File: config.mk
export PLATFORM = asap7
export DESIGN_NAME = fc_2nd_mac_engine_flat
export DESIGN_NICKNAME = d
export VERILOG_FILES = /design/src/rtl/fc_mem_if.sv /design/src/rtl/fc_2nd_mac_engine.sv /design/src/flat_wrapper.sv
export SDC_FILE = /design/constraint.sdc
export NUM_CORES = 2
export LEC_CHECK = 0
export BUFFER_PORTS_ARGS = -buffer_cell BUFx2_ASAP7_75t_R
export CAP_MARGIN = 20
export CELL_PAD_IN_SITES_DETAIL_PLACEMENT = 2
export CELL_PAD_IN_SITES_GLOBAL_PLACEMENT = 2
export CORE_MARGIN = 1
export CORE_UTILIZATION = 45
export CORNER = BC
export CTS_CLUSTER_DIAMETER = 30
export DETAILED_ROUTE_END_ITERATION = 16
export HOLD_SLACK_MARGIN = 8.0
export PLACE_DENSITY_LB_ADDON = 0.1
export SYNTH_ARGS = -nofsm -noshare
export SYNTH_HDL_FRONTEND = slang
export SYNTH_SLANG_ARGS = --single-unit
export TNS_END_PERCENT = 1
File: constraint.sdc
# times in ps, capacitances in fF
create_clock -name CLK -period 3910 [get_ports CLK]
set_clock_uncertainty 10 [all_clocks]
set_input_delay 391 -clock CLK [delete_from_list [all_inputs] [get_ports CLK]]
set_output_delay 391 -clock CLK [all_outputs]
set_load 3 [all_outputs]
File: src/rtl/fc_mem_if.sv
// Read port bundle between the MAC engine and its data RAM / weight ROM.
// Master drives the strobe and addresses; slave returns five words.
interface fc_mem_if #(
  parameter int Bit_width = 16
);
  logic                        Read_Enable;
  logic [3:0]                  Read_Width;
  logic [5:0]                  Weight_Addr;
  logic signed [Bit_width-1:0] data_in_0;
  logic signed [Bit_width-1:0] data_in_1;
  logic signed [Bit_width-1:0] data_in_2;
  logic signed [Bit_width-1:0] data_in_3;
  logic signed [Bit_width-1:0] data_in_4;
  logic signed [Bit_width-1:0] weight_in_0;
  logic signed [Bit_width-1:0] weight_in_1;
  logic signed [Bit_width-1:0] weight_in_2;
  logic signed [Bit_width-1:0] weight_in_3;
  logic signed [Bit_width-1:0] weight_in_4;

  modport master (
    output Read_Enable, Read_Width, Weight_Addr,
    input  data_in_0, data_in_1, data_in_2,
    input  data_in_3, data_in_4,
    input  weight_in_0, weight_in_1, weight_in_2,
    input  weight_in_3, weight_in_4
  );

  modport slave (
    input  Read_Enable, Read_Width, Weight_Addr,
    output data_in_0, data_in_1, data_in_2,
    output data_in_3, data_in_4,
    output weight_in_0, weight_in_1, weight_in_2,
    output weight_in_3, weight_in_4
  );
endinterface

File: src/rtl/fc_2nd_mac_engine.sv
// Second fully-connected layer: 20-tap fixed-point MAC per neuron,
// four 5-word chunks per neuron, one result per 9 cycles.
module fc_2nd_mac_engine #(
  parameter int Bit_width   = 16,
  parameter int Num_Neurons = 10,
  parameter int Frac_bits   = 8,
  parameter int Use_ReLU    = 0
) (
  input  logic                        CLK,
  input  logic                        RST_N,
  input  logic                        start,
  fc_mem_if.master                    mem,
  output logic signed [Bit_width-1:0] result,
  output logic                        result_valid,
  output logic [3:0]                  result_index,
  output logic                        busy,
  output logic                        done
);
  localparam int PW = 2 * Bit_width;
  localparam int AW = 2 * Bit_width + 6;
  localparam logic [3:0] LAST = 4'(Num_Neurons - 1);
  localparam logic signed [AW-1:0] SAT_HI =
    {{(AW-Bit_width+1){1'b0}}, {(Bit_width-1){1'b1}}};
  localparam logic signed [AW-1:0] SAT_LO =
    {{(AW-Bit_width+1){1'b1}}, {(Bit_width-1){1'b0}}};

  typedef enum logic [2:0] {
    IDLE, READ, MAC, OUT, DONE
  } state_t;

  state_t state, state_nx;
  logic [1:0] chunk;
  logic [3:0] neuron;
  logic signed [AW-1:0] acc, acc_sum, shifted;
  logic signed [Bit_width-1:0] sat, result_nx;
  logic signed [Bit_width-1:0] d [5];
  logic signed [Bit_width-1:0] w [5];

  assign d = '{mem.data_in_0, mem.data_in_1, mem.data_in_2,
               mem.data_in_3, mem.data_in_4};
  assign w = '{mem.weight_in_0, mem.weight_in_1, mem.weight_in_2,
               mem.weight_in_3, mem.weight_in_4};

  assign mem.Read_Enable = (state == READ);
  assign mem.Read_Width  = {chunk, 2'b00} + {2'b00, chunk};
  assign mem.Weight_Addr = {neuron, 2'b00} + {4'b0000, chunk};
  assign result_valid    = (state == OUT);
  assign done            = (state == DONE);
  assign busy            = (state != IDLE);

  always_comb begin
    state_nx = state;
    unique case (state)
      IDLE:    if (start) state_nx = READ;
      READ:    state_nx = MAC;
      MAC:     state_nx = (chunk == 2'd3) ? OUT : READ;
      OUT:     state_nx = (neuron == LAST) ? DONE : READ;
      DONE:    state_nx = IDLE;
      default: state_nx = IDLE;
    endcase
  end

  // Products are full-width and sign-extended into the wide accumulator.
  always_comb begin
    acc_sum = acc;
    for (int k = 0; k < 5; k++)
      acc_sum = acc_sum + AW'(PW'(d[k]) * PW'(w[k]));
  end

  always_comb begin
    shifted = acc_sum >>> Frac_bits;
    sat     = shifted[Bit_width-1:0];
    if (shifted > SAT_HI)
      sat = SAT_HI[Bit_width-1:0];
    else if (shifted < SAT_LO)
      sat = SAT_LO[Bit_width-1:0];
    result_nx = sat;
    if (Use_ReLU != 0 && sat[Bit_width-1])
      result_nx = '0;
  end

  always_ff @(posedge CLK) begin
    if (!RST_N) begin
      state        <= IDLE;
      chunk        <= 2'd0;
      neuron       <= 4'd0;
      acc          <= '0;
      result       <= '0;
      result_index <= 4'd0;
    end else begin
      state <= state_nx;
      // Fresh neuron: READ entered from IDLE or OUT.
      if (state_nx == READ && state != MAC)
        acc <= '0;
      if (state == MAC) begin
        acc   <= acc_sum;
        chunk <= chunk + 2'd1;
      end
      if (state == OUT)
        neuron <= (neuron == LAST) ? 4'd0 : neuron + 4'd1;
      if (state_nx == OUT) begin
        result       <= result_nx;
        result_index <= neuron;
      end
    end
  end
endmodule
File: src/flat_wrapper.sv
// flat-port wrapper written by rule: the top's interface ports become plain ports
module fc_2nd_mac_engine_flat 
#(
  parameter int Bit_width   = 16,
  parameter int Num_Neurons = 10,
  parameter int Frac_bits   = 8,
  parameter int Use_ReLU    = 0
)
  (CLK, RST_N, start, result, result_valid, result_index, busy, done, mem_Read_Enable, mem_Read_Width, mem_Weight_Addr, mem_data_in_0, mem_data_in_1, mem_data_in_2, mem_data_in_3, mem_data_in_4, mem_weight_in_0, mem_weight_in_1, mem_weight_in_2, mem_weight_in_3, mem_weight_in_4);
  fc_mem_if #(.Bit_width(Bit_width)) mem_i ();
  input  logic CLK;
  input  logic RST_N;
  input  logic start;
  output logic signed [Bit_width-1:0] result;
  output logic result_valid;
  output logic [3:0] result_index;
  output logic busy;
  output logic done;
  output wire logic [$bits(mem_i.Read_Enable)-1:0] mem_Read_Enable;
  output wire logic [$bits(mem_i.Read_Width)-1:0] mem_Read_Width;
  output wire logic [$bits(mem_i.Weight_Addr)-1:0] mem_Weight_Addr;
  input wire logic [$bits(mem_i.data_in_0)-1:0] mem_data_in_0;
  input wire logic [$bits(mem_i.data_in_1)-1:0] mem_data_in_1;
  input wire logic [$bits(mem_i.data_in_2)-1:0] mem_data_in_2;
  input wire logic [$bits(mem_i.data_in_3)-1:0] mem_data_in_3;
  input wire logic [$bits(mem_i.data_in_4)-1:0] mem_data_in_4;
  input wire logic [$bits(mem_i.weight_in_0)-1:0] mem_weight_in_0;
  input wire logic [$bits(mem_i.weight_in_1)-1:0] mem_weight_in_1;
  input wire logic [$bits(mem_i.weight_in_2)-1:0] mem_weight_in_2;
  input wire logic [$bits(mem_i.weight_in_3)-1:0] mem_weight_in_3;
  input wire logic [$bits(mem_i.weight_in_4)-1:0] mem_weight_in_4;
  assign mem_Read_Enable = mem_i.Read_Enable;
  assign mem_Read_Width = mem_i.Read_Width;
  assign mem_Weight_Addr = mem_i.Weight_Addr;
  assign mem_i.data_in_0 = mem_data_in_0;
  assign mem_i.data_in_1 = mem_data_in_1;
  assign mem_i.data_in_2 = mem_data_in_2;
  assign mem_i.data_in_3 = mem_data_in_3;
  assign mem_i.data_in_4 = mem_data_in_4;
  assign mem_i.weight_in_0 = mem_weight_in_0;
  assign mem_i.weight_in_1 = mem_weight_in_1;
  assign mem_i.weight_in_2 = mem_weight_in_2;
  assign mem_i.weight_in_3 = mem_weight_in_3;
  assign mem_i.weight_in_4 = mem_weight_in_4;
  fc_2nd_mac_engine #(.Bit_width(Bit_width), .Num_Neurons(Num_Neurons), .Frac_bits(Frac_bits), .Use_ReLU(Use_ReLU)) u_core (.CLK(CLK), .RST_N(RST_N), .start(start), .mem(mem_i), .result(result), .result_valid(result_valid), .result_index(result_index), .busy(busy), .done(done));
endmodule
==> results.sh <==
export IMPL_postSynthCellCount=7433
export IMPL_grt_usage=0.122
export IMPL_grt_ovfl_total=0
export IMPL_die_h_um=44.3
export IMPL_finalHoldViolCount=0
export IMPL_reg2reg_slack_ps=3028
export IMPL_layout_setup_ws_ps=2048
export IMPL_fin_crit_ps=1862
export IMPL_cts_hold_buf=0
export IMPL_htree_levels=3
export IMPL_finalWeightedCongestion=0.589
export IMPL_dieArea_mm2=0.00196
export IMPL_fp_dieW_um=44.3
export IMPL_n_antenna_cell=0
export IMPL_clock_latency_ps=44
export IMPL_ios=197
export IMPL_wl_m4_um=1080
export IMPL_worst_setup_path_start_kind="primary input"
export IMPL_detail_route_wl_per_cell_um=2.50
export IMPL_fin_crit_sh=0.476
export IMPL_layout_drive_gt1_share=0.381
export IMPL_place_hpwl_um=16900
export IMPL_cts_tree="built"
export IMPL_rsz0062_at_grt="false"
export IMPL_drt_drc_violations_left=0
export IMPL_grt_max_degree=58
export IMPL_maxSlewViolCount=0
export IMPL_rr_endpoint="u_core.result[5]"
export IMPL_first_global_vias=56300
export IMPL_via_per_inst=6.86
export IMPL_grt_pass1_wl_um=30700
export IMPL_slowest_stage="FAx1"
export IMPL_critPathMaxStageDelay_ps=80
export IMPL_synthTopCellsByArea="FAx1 34%, AND2x2 14%, INVx1 12%, XNOR2x2 8.7%, XOR2x2 6.3%"
export IMPL_crit_type="primary input to flip-flop"
export IMPL_crit_required_ps=3934
export IMPL_cpMostUsedCell="FAx1"
export IMPL_core_area_mm2=0.00178
export IMPL_ys_seq_area_frac=0.0243
export IMPL_synth_common_cells="2147 x INVx1, 1349 x FAx1, 1269 x AND2x2"
export IMPL_drt_iter0_markers=993
export IMPL_async_flop_share=0
export IMPL_ys_flop_type="DFFHQNx1"
export IMPL_hold_path_class="flip-flop to flip-flop"
export IMPL_syn_area_um2=804
export IMPL_nets=8805
export IMPL_syn_nets=8945
export IMPL_cts_resized_gates=0
export IMPL_cap_viol_max_count=0
export IMPL_finalSetupTns_ps=0
export IMPL_synth_top_area_frac=0.343
export IMPL_ys_warn_count=1
export IMPL_cts_made_buffers=9
export IMPL_ys_ff_latch=67
export IMPL_clockBufferDepth=2
export IMPL_ant_nets=0
export IMPL_slew_headroom=0.275
export IMPL_path_max_fanout=24
export IMPL_ys_types=46
export IMPL_fin_area_um2=808
export IMPL_min_from="u_core.result[11]"
export IMPL_tightest_slew_ps=232
export IMPL_drt_pass1_iterations=4
export IMPL_outcome="complete, no violations"
export IMPL_cts_sinks=67
export IMPL_wirelength_um=19300
export IMPL_avgSynthCellArea_um2=0.108
export IMPL_std_cell_rows=156
export IMPL_reg2reg_from="u_core.acc[2]"
export IMPL_end_kind="flip-flop"
export IMPL_max_freq_ghz=0.537
export IMPL_dpl_worst_slack_ps=2002
export IMPL_root_buffer="BUFx8"
export IMPL_holdWs_ps=31.1
export IMPL_wl_m3_um=10300
export IMPL_path_clk_slew_ps=13
export IMPL_wl_m2_um=7540
export IMPL_reg2reg_depth=33
export IMPL_crit_arrival_ps=1885
export IMPL_start_util=0.452
export IMPL_min_to="u_core.result[11]"
export IMPL_synth_most_common_cell="INVx1"
export IMPL_fillers=12600
export IMPL_setup_violations=0
export IMPL_placed_area_um2=804
export IMPL_synth_largest_area_cell="FAx1"
export IMPL_area_delta_synth_final_pct=0.446
export IMPL_hold_depth=1
export IMPL_port_buffers=196
export IMPL_postCtsSetupBuffers=0
export IMPL_vias=52800
## registers in the layout (all words and copies together) (netlist names)
name	cells
u_core.result_index	4
u_core.neuron	4
u_core.state	3
u_core.chunk	2
u_core.acc	38
u_core.result	16
## placed cells by master, fill, tap and decap left out, drive strengths merged, types with 10 or more instances in the layout
master and instances:
INV 2151, FA 1349, AND2 1269, XNOR2 447
XOR2 316, NOR2 253, MAJ 219, BUF 210
NAND2 204, AND3 130, OR2 114, AO21 104
OA21 101, DFFHQN 67, OA211 64, OR3 62
AOI21 38, AND4 35, OAI22 27, OAI21 21
OA31 20, AO221 15, AO32 14, AOI211 14
OA22 10
## critical path, delay by kind of cell
kind            cells  cell delay (ps)
fa+ha+maj          18              747
simple gates        7              154
buf+inv             8              154
compound gates     13              295
xor+xnor            4              117
## through the flow
step / utilization / instances
after floorplan: - / 7433
after CTS: 0.454 / 7689
after detailed placement: 0.452 / 7673
after global placement: 0.452 / 7673
after global routing: 0.454 / 7689
final: 0.454 / 7689
## final cells by class
type | count | area [um^2] | area share
multi-input combinational | 4868 | 665 | 0.823
timing repair buffer | 199 | 14.6 | 0.0180
tap | 391 | 11.4 | 0.0141
clock inverter | 5 | 0.977 | 0.00121
clock buffer | 11 | 2.45 | 0.00303
inverter | 2148 | 94.0 | 0.116
sequential | 67 | 19.5 | 0.0242
## cell families (layout without fill, tap and decap cells)
logic type | Yosys count | after routing | synth area share
buffers and inverters | 2498 | 2363 | 0.149
AND/OR/NAND/NOR | 2092 | 2092 | 0.230
adder cells (fa/ha/maj) | 1568 | 1568 | 0.378
XOR/XNOR | 763 | 763 | 0.152
AO/OA/AOI/OAI | 445 | 445 | 0.0659
flip-flops | 67 | 67 | 0.0243
## worst max path at each step
stage / startpoint / to / slack, ps / cells past startpoint
floorplan: mem_weight_in_2[2] / u_core.result[11] / 2122 / 52
finish: mem_weight_in_2[5] / u_core.result[5] / 2048 / 50
CTS: mem_weight_in_2[5] / u_core.result[5] / 2047 / 50
global route: mem_weight_in_2[5] / u_core.result[5] / 1980 / 50
global placement: mem_weight_in_2[15] / u_core.result[4] / 2023 / 48
detailed placement: mem_weight_in_2[5] / u_core.result[3] / 2002 / 50
## layer usage
metal  up-vias  GRT usage  share of wire
M7           -          0              0
M6           0          0              0
M5           0     0.0124          0.019
M4         187     0.0180          0.056
M3        1653      0.268           0.53
M2       32900      0.290           0.39
M1       18000          -              -
Power is not shown: default switching activity piles up to over one toggle a cycle in this logic, so the estimate is an artifact.
